<file path="config.mk">
export PLATFORM = ihp-sg13g2
export DESIGN_NAME = am_modulator
export DESIGN_NICKNAME = d
export VERILOG_FILES = /design/src/rtl/am_modulator.sv
export SDC_FILE = /design/constraint.sdc
export NUM_CORES = 1
export LEC_CHECK = 0
export BUFFER_PORTS_ARGS = -buffer_cell sg13g2_buf_2
export CELL_PAD_IN_SITES_DETAIL_PLACEMENT = 0
export CELL_PAD_IN_SITES_GLOBAL_PLACEMENT = 1
export CORE_ASPECT_RATIO = 0.8
export CORE_MARGIN = 20
export CORE_UTILIZATION = 25
export CTS_CLUSTER_DIAMETER = 30
export DETAILED_ROUTE_END_ITERATION = 12
export GPL_TIMING_DRIVEN = 1
export PLACE_DENSITY_LB_ADDON = 0.1
export SYNTH_ARGS = -nofsm -noshare
export SYNTH_HDL_FRONTEND = slang
export SYNTH_SLANG_ARGS = --single-unit
export TNS_END_PERCENT = 5
</file>
<file path="constraint.sdc">
create_clock -name clk -period 4.2 [get_ports clk]
set_input_delay 0.21 -clock clk [delete_from_list [all_inputs] [get_ports clk]]
set_output_delay 0.21 -clock clk [all_outputs]
set_load 0.005 [all_outputs]
</file>
<file path="src/rtl/am_modulator.sv">
// am_modulator: DSB full-carrier AM stage, y = carrier * (1 + k*m), 4-stage pipeline,
// 10-bit offset-binary DAC output. Depth k is loaded through a handshake and applied
// at a negative-to-non-negative carrier crossing, or after TIMEOUT clocks pending.
// Optional build macro: AM_SOFT_START_EN adds an output gain ramp after en rises.
module am_modulator #(
  parameter logic [7:0]  DEPTH_INIT = 8'd128,
  parameter logic [15:0] RAMP_DIV   = 16'd64,
  parameter logic [9:0]  TIMEOUT    = 10'd1023
) (
  input  logic       clk,
  input  logic       rst_n,
  input  logic       en,
  input  logic [7:0] cos_100k,
  input  logic [7:0] cos_1M,
  input  logic [7:0] depth_in,
  input  logic       depth_load,
  output logic       depth_busy,
  output logic [7:0] depth_cur,
  output logic [9:0] dac_out,
  output logic       out_valid
);

  localparam int unsigned DW = 8;           // depth / sample width
  localparam int unsigned PW = 17;          // stage-1 product and stage-3 product width
  localparam int unsigned EW = 9;           // envelope width
  localparam int unsigned OW = 10;          // DAC code width
  localparam int unsigned TW = 10;          // timeout counter width
  localparam int unsigned VW = 4;           // valid shift register depth
  localparam int unsigned SH = 7;           // Q0.8 depth times signed sample, rescaled
`ifdef AM_SOFT_START_EN
  localparam int unsigned GW = 9;           // soft-start gain width
  localparam int unsigned MW = PW + GW + 1; // y3 * g product width
  localparam int unsigned GSH = 15;
  localparam int unsigned SW = MW;
`else
  localparam int unsigned SW = PW;
`endif

  localparam logic [0:0] ST_IDLE = 1'b0;
  localparam logic [0:0] ST_PEND = 1'b1;

  // Pipeline registers
  logic signed [DW-1:0] c1, c2;
  logic signed [PW-1:0] p1, y3;
  logic        [EW-1:0] env2;
  logic        [VW-1:0] vld;
  logic                 sign_prev;

  // Depth handshake state
  logic [0:0]    state, state_nxt;
  logic [DW-1:0] depth_pend, pend_nxt, cur_nxt;
  logic [TW-1:0] tcnt, tcnt_nxt;

  logic signed [DW-1:0] s_c;
  logic                 zc_c;
  logic                 to_c;
  logic signed [SW-1:0] dac_sum_c;
  logic        [OW-1:0] dac_clamp_c;

  // Offset-binary modulating tone to signed: flip the MSB
  assign s_c = $signed({~cos_100k[7], cos_100k[6:0]});

  assign zc_c = sign_prev & ~cos_1M[7];
  assign to_c = (tcnt == TIMEOUT);

  assign depth_busy = (state == ST_PEND);
  assign out_valid  = vld[VW-1];

  // Datapath pipeline and valid tracking; runs every cycle regardless of en
  always_ff @(posedge clk or negedge rst_n) begin
    if (!rst_n) begin
      c1        <= '0;
      c2        <= '0;
      p1        <= '0;
      env2      <= '0;
      y3        <= '0;
      vld       <= '0;
      sign_prev <= 1'b0;
      dac_out   <= OW'(512);
    end else begin
      p1        <= PW'($signed({1'b0, depth_cur}) * s_c);
      c1        <= $signed(cos_1M);
      env2      <= EW'($signed(PW'(256)) + (p1 >>> SH));
      c2        <= c1;
      y3        <= PW'($signed(c2) * $signed({1'b0, env2}));
      vld       <= {vld[VW-2:0], en};
      sign_prev <= cos_1M[7];
      dac_out   <= vld[VW-2] ? dac_clamp_c : OW'(512);
    end
  end

`ifdef AM_SOFT_START_EN
  logic [GW-1:0]        gain;
  logic [15:0]          ramp_cnt;
  logic signed [MW-1:0] prod_c;

  // Soft-start gain: held at 0 while disabled, steps every RAMP_DIV clocks up to 256
  always_ff @(posedge clk or negedge rst_n) begin
    if (!rst_n) begin
      gain     <= '0;
      ramp_cnt <= '0;
    end else if (!en) begin
      gain     <= '0;
      ramp_cnt <= '0;
    end else if (gain != GW'(256)) begin
      if (ramp_cnt == RAMP_DIV - 16'd1) begin
        ramp_cnt <= '0;
        gain     <= gain + GW'(1);
      end else begin
        ramp_cnt <= ramp_cnt + 16'd1;
      end
    end
  end

  // Stage-4 arithmetic with gain: ((y3 * g) >>> 15) + 512
  always_comb begin
    prod_c    = MW'(y3) * MW'($signed({1'b0, gain}));
    dac_sum_c = (prod_c >>> GSH) + $signed(MW'(512));
  end
`else
  logic ramp_div_unused;
  assign ramp_div_unused = ^RAMP_DIV;

  // Stage-4 arithmetic at unity gain: (y3 >>> 7) + 512
  always_comb begin
    dac_sum_c = (y3 >>> SH) + $signed(PW'(512));
  end
`endif

  // Defensive clamp of the DAC code to 0..1023
  always_comb begin
    dac_clamp_c = dac_sum_c[OW-1:0];
    if (dac_sum_c[SW-1]) begin
      dac_clamp_c = '0;
    end else if (|dac_sum_c[SW-2:OW]) begin
      dac_clamp_c = '1;
    end
  end

  // Depth handshake state register
  always_ff @(posedge clk or negedge rst_n) begin
    if (!rst_n) begin
      state      <= ST_IDLE;
      depth_cur  <= DEPTH_INIT;
      depth_pend <= '0;
      tcnt       <= '0;
    end else begin
      state      <= state_nxt;
      depth_cur  <= cur_nxt;
      depth_pend <= pend_nxt;
      tcnt       <= tcnt_nxt;
    end
  end

  // Depth handshake next state: a load always wins over a simultaneous apply
  always_comb begin
    state_nxt = state;
    cur_nxt   = depth_cur;
    pend_nxt  = depth_pend;
    tcnt_nxt  = tcnt;
    if (depth_load) begin
      pend_nxt  = depth_in;
      tcnt_nxt  = '0;
      state_nxt = ST_PEND;
    end else begin
      case (state)
        ST_PEND: begin
          if (zc_c || to_c) begin
            cur_nxt   = depth_pend;
            tcnt_nxt  = '0;
            state_nxt = ST_IDLE;
          end else begin
            tcnt_nxt = tcnt + TW'(1);
          end
        end
        default: begin
          tcnt_nxt = '0;
        end
      endcase
    end
  end

endmodule
</file>
==> impl_metrics.json, run 1 <==
{
  "status": "complete, but fails checks",
  "violations": "max-fanout violations",
  "r2r_slack_ns": 0.96,
  "avgRoutedWirePerCell_um": 26.1,
  "grt_pass1_wl_um": 49500,
  "hold_path_depth": 2,
  "fp.dieW_um": 309,
  "worstSetupPathType": "flop to flop",
  "port_buffers": 47,
  "cts_sinks": 85,
  "synthMostInstantiatedCell": "nand2_1",
  "wl_um": 31200,
  "critPathLaunchType": "flop",
  "wl_metal2_um": 15100,
  "ant_nets": 0,
  "timing.fmax_mhz": 308,
  "area_delta_synth_final_pct": 8.08,
  "synth_cell_types": 35,
  "ctsRootBufferMaster": "buf_8",
  "relSlewSlack": 0.853,
  "gp_congestion": 0.484,
  "diodes": 0,
  "drive_gt1_frac": 0.0653,
  "r2r-end": "y3[15]",
  "ys_top_cells_by_area": "dfrbpq_1 (29%), xnor2_1 (12%), nand2_1 (8.7%)",
  "first_pass_iters": 4,
  "cp.arrival_ns": 3.42,
  "clkLatencyLatePin_ns": 0.30,
  "maxCapViolCount": 0,
  "ys_seq_elements": 85,
  "crit_path_end_kind": "flop",
  "critPathRequiredTime_ns": 4.38,
  "vias": 7211,
  "register_area_um2": 4160,
  "synth.top_cell.area_share": 0.289,
  "synth_compound_area_frac": 0.169,
  "numCtsBuffers": 17,
  "cts_tree": "done",
  "syn_area_um2": 14400,
  "die_h_um": 255,
  "fill_cells": 3922,
  "cp_max_fo": 8,
  "synth_simple_gate_area_frac": 0.276,
  "drv_fanout": 1,
  "drc": 0,
  "multi_input_area_um2": 9280,
  "hp-start": "depth_load",
  "tns_ns": 0,
  "yosysWarningCount": 1,
  "drt_iter0_markers": 321,
  "r2r_start": "c2[3]",
  "cts_max_level": 4,
  "period_share": 0.772,
  "tightest_slew_ns": 0.369,
  "synth_flop_cell": "dfrbpq_1",
  "clockBufferDepth": 2,
  "synthXorXnorAreaFrac": 0.178,
  "ys_top_cells_by_count": "nand2_1 (172), xnor2_1 (118), o21ai_1 (99)",
  "antenna_found_initial": 0,
  "drv_slew": 0,
  "clk_pin_slew_worst_paths_ns": 0.03,
  "grt_start_max_net_pins": 17,
  "synth_comb_area_leader": "simple AND/OR/NAND/NOR gates",
  "rsz0062_at_grt": "no",
  "final_nets": 1214,
  "start_util": 0.254,
  "synth_top_area_cell": "dfrbpq_1",
  "viasPerCell": 6.03,
  "period_minus_slack_ns": 3.24,
  "grt_pass1_vias": 7678,
  "yosysSeqAreaShare": 0.289,
  "syn_nets": 1138,
  "setup_viol": 0,
  "skew_ns": 0.00361,
  "hold-path-endpoint": "depth_busy",
  "coreArea_um2": 56800,
  "globalRouteOverflowTotal": 0,
  "hold_viol_final": 0,
  "hpwl_um": 25200,
  "hold_path.class": "input pin to flop",
  "synthMuxAreaShare": 0.0201,
  "dr_wl_metal3_um": 16000,
  "nWellTaps": 0,
  "row_count": 56,
  "metal4_length_um": 109,
  "synth.avg_cell_area_um2": 13.0,
  "track_usage": 0.0537,
  "synth_cells": 1110,
  "cts_setup_buffers": 0,
  "io_pins": 48,
  "rr_worst_depth": 19,
  "die_area_um2": 78600
}
final cells by class:
cell class / count / area share
multi-input combinational: 910 / 0.595
sequential: 85 / 0.267
timing repair buffer: 128 / 0.0704
clock buffer: 17 / 0.0481
inverter: 44 / 0.0154
clock inverter: 11 / 0.00384
registers in the layout, summed over array words and instances (netlist names), 8 cells and up:
register / cells
c2: 8
tcnt: 10
depth_pend: 8
p1: 9
env2: 9
y3: 10
dac_out: 10
depth_cur: 8
c1: 8
per-stage QoR:
step,util,cells,hold slack (ns),cell area [µm²],setup slack (ns)
after global placement,0.258,1158,0.184,14600,0.963
after CTS,0.274,1195,0.0390,15600,0.956
after floorplan,-,1110,0.184,14400,1.62
final,0.274,1195,0.0793,15600,0.958
after global routing,0.274,1195,0.0375,15600,0.624
after detailed placement,0.258,1158,0.184,14600,0.959
metal layers:
layer	track usage	share of wire
Metal2	0.113	0.48
Metal3	0.102	0.51
Metal4	0	0.0035
Metal5	0	0.00051
placed cells by master, fill, tap and decap left out:
| cell | n |
|---|---|
| nor4_1 | 4 |
| a21o_1 | 21 |
| and3_1 | 4 |
| a21oi_1 | 74 |
| o21ai_1 | 99 |
| mux2_1 | 16 |
| buf_2 | 48 |
| a221oi_1 | 15 |
| or3_1 | 3 |
| nand2_2 | 4 |
| buf_16 | 16 |
| inv_1 | 55 |
| a21oi_2 | 5 |
| or4_1 | 1 |
| dlygate4sd3_1 | 9 |
| nor3_2 | 2 |
| xor2_1 | 59 |
| or3_2 | 1 |
| nor2b_1 | 21 |
| and2_1 | 37 |
| buf_8 | 1 |
| nand2b_1 | 36 |
| nor4_2 | 1 |
| nor2_1 | 85 |
| nand2_1 | 172 |
| nand3_1 | 26 |
| xnor2_1 | 118 |
| or2_1 | 28 |
| nand4_1 | 20 |
| nand3b_1 | 4 |
| buf_1 | 71 |
| nor3_1 | 23 |
| and4_1 | 2 |
| a22oi_1 | 29 |
| dfrbpq_1 | 85 |
what timing repair did:
item,4_1_cts,5_1_grt
endpoints found under the hold margin,9,0
gates resized for setup,0,0
hold buffers,9,0
critical path, stage by stage (launching register included):
cell	delay [ns]
dfrbpq_1	0.24
buf_1	0.21
buf_1	0.21
nand2_1	0.10
xor2_1	0.14
xor2_1	0.21
a21o_1	0.16
nand2_1	0.05
a221oi_1	0.20
xor2_1	0.17
xnor2_1	0.21
xnor2_1	0.25
nor3_1	0.09
a221oi_1	0.20
a21oi_2	0.21
nor3_2	0.13
nor3_2	0.07
a21oi_2	0.10
a21oi_2	0.08
xor2_1	0.10
cells by family after synthesis:
logic type	after synthesis
xor gates and xnor gates	177
muxes	16
and+or+nand+nor	474
buffers and inverters	115
DFF	85
AOI/OAI and AO/OA	243
worst max path at each step:
stage | slack [ns] | end | start | cells past startpoint
after global routing | 0.62 | y3[15] | c2[3] | 19
final | 0.96 | y3[15] | c2[3] | 19
after global placement | 0.96 | y3[15] | env2[6] | 17
after floorplan | 1.62 | y3[15] | c2[5] | 19
after CTS | 0.96 | y3[15] | c2[3] | 19
after detailed placement | 0.96 | y3[15] | c2[3] | 19
Power of run 1 is not shown: default switching activity piles up to over one toggle a cycle in this logic, so the estimate is an artifact.
==> inputs of run 2 (changes only) <==
Settings changed: ABC_AREA from default to 1.
Clock period 4.2 ns to 2.7 ns, I/O delays scaled along.
==> run 2 against run 1 <==
The run still ends with max-fanout violations unresolved. Die area is 3.2% lower. Fmax is 35% higher. First-iteration DRC count is 49% lower. Via count is 8.2% lower. Global-route usage is 0.53 points lower. Hold slack worse by 0.0037 ns. Cell count is 4.0% higher. Synthesized cell count is 2.4% higher. Critical path depth is 4 higher. Register-to-register slack worse by 0.66 ns. Clock skew is 0.0032 ns higher. Wire length is 15% lower.
==> impl_metrics.json, run 2 <==
{
  "status": "complete, but fails checks",
  "violations": "max-fanout violations",
  "maxCapViolCount": 0,
  "ys_seq_elements": 85,
  "avgRoutedWirePerCell_um": 21.4,
  "coreArea_um2": 54700,
  "grt_pass1_vias": 7232,
  "cp_slowest_cell": "dfrbpq_1",
  "vias": 6619,
  "period_share": 0.891,
  "hold_path_depth": 2,
  "ys_top_cells_by_area": "dfrbpq_1 (30%), nand2_1 (15%), xnor2_1 (11%)",
  "synthMostInstantiatedCell": "nand2_1",
  "nWellTaps": 0,
  "first_pass_iters": 4,
  "fp.dieW_um": 303,
  "dpl.cell_count": 1186,
  "cts_tree": "done",
  "rsz0062_at_grt": "yes",
  "grt_pass1_wl_um": 43500,
  "grt_use_metal4": 0,
  "hpwl_um": 22400,
  "post-place-ws_ns": 0.0975,
  "hold_path.class": "input pin to flop",
  "cp_max_fo": 6,
  "busiest_layer": "Metal2",
  "worst_hold_slack_ns": 0.0756,
  "synth_top_area_cell": "dfrbpq_1",
  "drv_slew": 0,
  "grt_util_metal2": 0.0969,
  "layout_setup_ws_ns": 0.294,
  "drv_fanout": 1,
  "setup_viol": 0,
  "port_buffers": 47,
  "antenna_found_initial": 0,
  "worstSetupPathType": "flop to flop",
  "period_minus_slack_ns": 2.41,
  "hold_viol_final": 0,
  "powerDensity_nw_per_um2": 590,
  "synth_cells": 1137,
  "synth.avg_cell_area_um2": 12.2,
  "yosysSeqAreaShare": 0.300,
  "viasPerCell": 5.33,
  "clkLatencyLatePin_ns": 0.30,
  "most-common-layout-cells": "nand2_1 (288), inv_1 (145), xnor2_1 (107), nor2_1 (80), nand3_1 (78)",
  "peakVddDrop_mv": 66.2,
  "crit_chain": "buf_2, nand2_1, inv_1, xnor2_1, nand2_1, nand2_1, nand2_1, nand2_1, nand2_1, a21oi_1, nand3_1, nand2_1, a21oi_1, nand2b_1, nor2b_1, nand2_2, nand2_2, nand3_1, nand2_2, nand2_2, nand2_2, nand2_2, nand2_2",
  "top_regs": "dac_out (10), tcnt (10), y3 (10)",
  "fin_cells": 1243,
  "row_count": 55,
  "path_buf_inv": 2,
  "critical_path_cell_count": 23,
  "syn_nets": 1165,
  "ys_top_cells_by_count": "nand2_1 (292), inv_1 (134), xnor2_1 (107)",
  "skew_ns": 0.00679,
  "yosysWarningCount": 1,
  "syn_area_um2": 13900,
  "cts_sinks": 85,
  "timing.fmax_mhz": 416,
  "synth.top_cell.area_share": 0.300,
  "layout_commonest_cell": "nand2_1",
  "synth_flop_cell": "dfrbpq_1",
  "use_metal3": 0.0960,
  "start_util": 0.254,
  "rr_worst_depth": 23,
  "clockBufferDepth": 2,
  "drive_gt1_frac": 0.121,
  "relSlewSlack": 0.909,
  "cts_max_level": 4,
  "critPathRequiredTime_ns": 2.88,
  "critPathLaunchType": "flop",
  "tns_ns": 0,
  "wl_um": 26600,
  "numCtsBuffers": 17,
  "finalCoreUtilization": 0.278,
  "gp_congestion": 0.498,
  "crit_path_end_kind": "flop",
  "area_delta_synth_final_pct": 9.29,
  "diodes": 0,
  "die_h_um": 251,
  "path_delay_family": "simple AND/OR/NAND/NOR gates",
  "track_usage": 0.0484,
  "slowest_delay_ns": 0.27,
  "cp.arrival_ns": 2.59,
  "synth_cell_types": 32,
  "drt_iter0_markers": 163,
  "globalRouteOverflowTotal": 0,
  "final_nets": 1262,
  "ctsRootBufferMaster": "buf_8",
  "drc": 0,
  "leakage_nw": 2520,
  "clk_pin_slew_worst_paths_ns": 0.03,
  "grt_start_max_net_pins": 17,
  "die_area_um2": 76100,
  "ant_nets": 0,
  "io_pins": 48,
  "tightest_slew_ns": 0.227
}
[run 2: changes by cell type after synthesis, moves of 19 or more]
cell,before,now
a22oi_1,29,6
and2_1,37,10
buf_1,43,8
inv_1,44,134
nand2_1,172,292
nand2_2,4,39
nand3_1,26,78
nand4_1,20,1
o21ai_1,99,36
or2_1,28,4
[run 2: worst reg2reg max path, delay by kind of cell (launching register included)]
family	cells	stage delay, ns
buf+inv	2	0.22
simple gates	18	1.45
flops	1	0.27
xor+xnor	1	0.13
compound gates	2	0.22
[run 2: what timing repair did]
item,4_1_cts,5_1_grt
setup buffers,0,11
gates resized for setup,0,22
hold buffers,18,0
hold endpoints to repair,17,0
endpoints found under the setup margin,0,7
[run 2: path summary, 6_finish.rpt]
check                        startpoint       endpoint  slack [ns]
max                        depth_cur[3]         p1[14]        0.29
min                          depth_load  depth_pend[7]        0.08
max reg2reg                depth_cur[3]         p1[14]        0.29
min reg2reg                      p1[11]        env2[4]        0.19
max in group asynchronous         rst_n   depth_cur[4]        1.88
min in group asynchronous         rst_n          c2[5]        0.11
[run 2: cell families after synthesis]
| group | count (synthesis) | share of synthesized area |
|---|---|---|
| xor gates and xnor gates | 149 | 0.156 |
| buffers and inverters | 180 | 0.106 |
| muxes | 1 | 0.00131 |
| and+or+nand+nor | 604 | 0.356 |
| DFF | 85 | 0.300 |
| AOI/OAI and AO/OA | 118 | 0.0809 |
[run 2: per-stage QoR]
stage / instance area [µm²] / total power (W)
finish: 15200 / 0.00896
global route: 15200 / 0.00988
CTS: 15000 / 0.00900
detailed placement: 13900 / 0.00761
global placement: 13900 / 0.00762
floorplan: 13900 / 0.00675
[run 2: report_power, final]
group | total [W] | internal, W | switching, W
registers | 0.00239 | 0.00225 | 0.000138
logic | 0.00524 | 0.00224 | 0.00299
clock network | 0.00133 | 0.000899 | 0.000428
total | 0.00896 | 0.00539 | 0.00356
[run 2: cell type report]
type,instances,area [µm²]
clock inverter,11,59.9
multi-input combinational,872,8270
fill,3876,39500
clock buffer,17,749
sequential,85,4180
inverter,138,762
timing repair buffer,120,1160
[run 2: routing by layer]
metal	wire (µm)	part of all wire
Metal5	0	0
Metal4	44	0.0017
Metal3	14300	0.54
Metal2	12200	0.46
(Power assumes the default switching activity.)
==> inputs of run 3 (changes only) <==
Settings changed: GPL_TIMING_DRIVEN 1 to 0.
==> run 3 against run 2 <==
The run still ends with max-fanout violations unresolved. Via count is 3.9% higher. Hold slack better by 0.0092 ns. Cell count is 5.0% higher. Clock skew hardly changed. Combinational power is 10% higher. Register-to-register slack worse by 0.07 ns.
==> impl_metrics.json, run 3 (same netlist as run 2, synthesis figures left out) <==
{
  "clk_pin_slew_worst_paths_ns": 0.03,
  "row_count": 55,
  "register_area_um2": 4170,
  "period_minus_slack_ns": 2.48,
  "grt_start_max_net_pins": 17,
  "nWellTaps": 0,
  "hold_path.class": "input pin to flop",
  "status": "complete, but fails checks",
  "grt_util_metal2": 0.101,
  "start_util": 0.254,
  "intPower_w": 0.00572,
  "r2r_slack_ns": 0.22,
  "drive_gt1_frac": 0.163,
  "power_w": 0.00942,
  "clockBufferDepth": 2,
  "port_buffers": 38,
  "fp.dieW_um": 303,
  "hpwl_um": 23400,
  "skew_ns": 0.00719,
  "power_frac_seq": 0.244,
  "tightest_slew_ns": 0.251,
  "numCtsBuffers": 17,
  "drt_iter0_markers": 145,
  "timing.fmax_mhz": 403,
  "tns_ns": 0,
  "cp_max_fo": 8,
  "grt_use_metal4": 0,
  "ctsRootBufferMaster": "buf_8",
  "worstSetupPathType": "flop to flop",
  "busiest_layer": "Metal2",
  "most-common-layout-cells": "nand2_1 (267), inv_1 (144), xnor2_1 (107), dfrbpq_1 (83), nand3_1 (78)",
  "viasPerCell": 5.27,
  "violations": "max-fanout violations",
  "drv_fanout": 1,
  "netSwitchingPower_w": 0.00370,
  "io_pins": 48,
  "die_h_um": 251,
  "power_switching_share": 0.393,
  "cp.arrival_ns": 2.66,
  "grt_pass1_vias": 7296,
  "ant_nets": 0,
  "maxCapViolCount": 0,
  "dpl_cell_area_um2": 14500,
  "vias": 6877,
  "relSlewSlack": 0.900,
  "leakage_nw": 2470,
  "fill_cells": 3821,
  "first_pass_iters": 4,
  "cts_max_level": 4,
  "rsz0062_at_grt": "yes",
  "antenna_found_initial": 0,
  "cts_tree": "done",
  "area_delta_synth_final_pct": 17.0,
  "layout_commonest_cell": "nand2_1",
  "period_share": 0.918,
  "setup_viol": 0,
  "peakVddDrop_mv": 26.8,
  "coreArea_um2": 54700,
  "powerDensity_nw_per_um2": 580,
  "globalRouteOverflowTotal": 0,
  "track_usage": 0.0502,
  "final_nets": 1324,
  "drv_slew": 0,
  "multi_input_area_um2": 8400,
  "crit_path_end_kind": "flop",
  "hold_viol_final": 0,
  "critPathLaunchType": "flop",
  "avgRoutedWirePerCell_um": 21.6,
  "cts_sinks": 85,
  "clkLatencyLatePin_ns": 0.30,
  "p_comb_frac": 0.615,
  "drc": 0,
  "die_area_um2": 76100,
  "critPathRequiredTime_ns": 2.88,
  "grt_pass1_wl_um": 44500,
  "clockPowerShare": 0.142,
  "gp_congestion": 0.498,
  "top_regs": "dac_out (10), tcnt (10), y3 (10)",
  "use_metal3": 0.0992,
  "final_area_um2": 16200,
  "wl_um": 28200,
  "diodes": 0
}
## run 3: cell types whose count changed in the layout (fill, tap and decap cells not counted), sizes merged
cell         change
buf             +62
dlygate4sd3      -1
dlygate4sd2      +1
## run 3: timing repair
action	4_1_cts	5_1_grt
setup endpoints to repair	3	10
endpoints found under the hold margin	18	0
pin swaps	2	61
hold buffers	18	0
setup buffers	2	45
resized for setup	6	73
## run 3: worst paths after layout
check                                      to  startpoint  cells after the start
max in group asynchronous               c1[6]       rst_n                      6
worst min-delay path            depth_pend[2]  depth_load                      3
worst max register to register         y3[15]       c2[7]                     22
min in group asynchronous               y3[8]       rst_n                      3
worst min register to register          c2[3]       c1[3]                      0
worst max-delay path                   y3[15]       c2[7]                     22
## run 3: metrics by stage
step	std cells	setup WS (ns)	utilization	hold slack [ns]
3_5_place_dp	1212	-0.0500	0.265	0.184
4_1_cts	1260	0.0265	0.286	0.0522
2_1_floorplan	1137	0.560	-	0.167
6_report	1305	0.220	0.297	0.0847
3_3_place_gp	1175	0.178	0.260	0.184
5_1_grt	1305	-0.00877	0.297	0.0722
## run 3: power groups by stage
| stage | combinational, W | clock, W | sequential (W) |
|---|---|---|---|
| final | 0.00579 | 0.00133 | 0.00230 |
| after global routing | 0.00659 | 0.00143 | 0.00231 |
| after CTS | 0.00545 | 0.00138 | 0.00230 |
| after detailed placement | 0.00540 | 0 | 0.00231 |
| after global placement | 0.00535 | 0 | 0.00231 |
| after floorplan | 0.00444 | 0 | 0.00231 |
## run 3: critical path, cell delays in order, from the launching register on
cell and delay, ns:
dfrbpq_1 0.19, buf_8 0.10, inv_4 0.03, buf_8 0.08
buf_2 0.13, nor2_2 0.07, xnor2_1 0.12, xnor2_1 0.14
xor2_1 0.16, xnor2_1 0.16, xor2_1 0.17, xnor2_1 0.14
xnor2_1 0.12, or2_1 0.13, nand2_2 0.08, nor2_2 0.09
nand2_2 0.07, nand2_2 0.05, nand2_2 0.04, nand2_1 0.05
nand3_1 0.11, nand2_2 0.05, xnor2_1 0.08
## run 3: cell type report
cell class | count | area share
inverters | 138 | 0.0470
plain buffers | 42 | 0.0441
flip-flops and latches | 85 | 0.257
clock inverters | 11 | 0.00369
repair buffers | 140 | 0.0854
multi-input cells | 872 | 0.517
clock buffers | 17 | 0.0461
## run 3: routing by layer
| layer | part of all wire | routed length [µm] |
|---|---|---|
| Metal2 | 0.46 | 12900 |
| Metal3 | 0.54 | 15100 |
| Metal4 | 0.0062 | 176 |
| Metal5 | 0 | 0 |
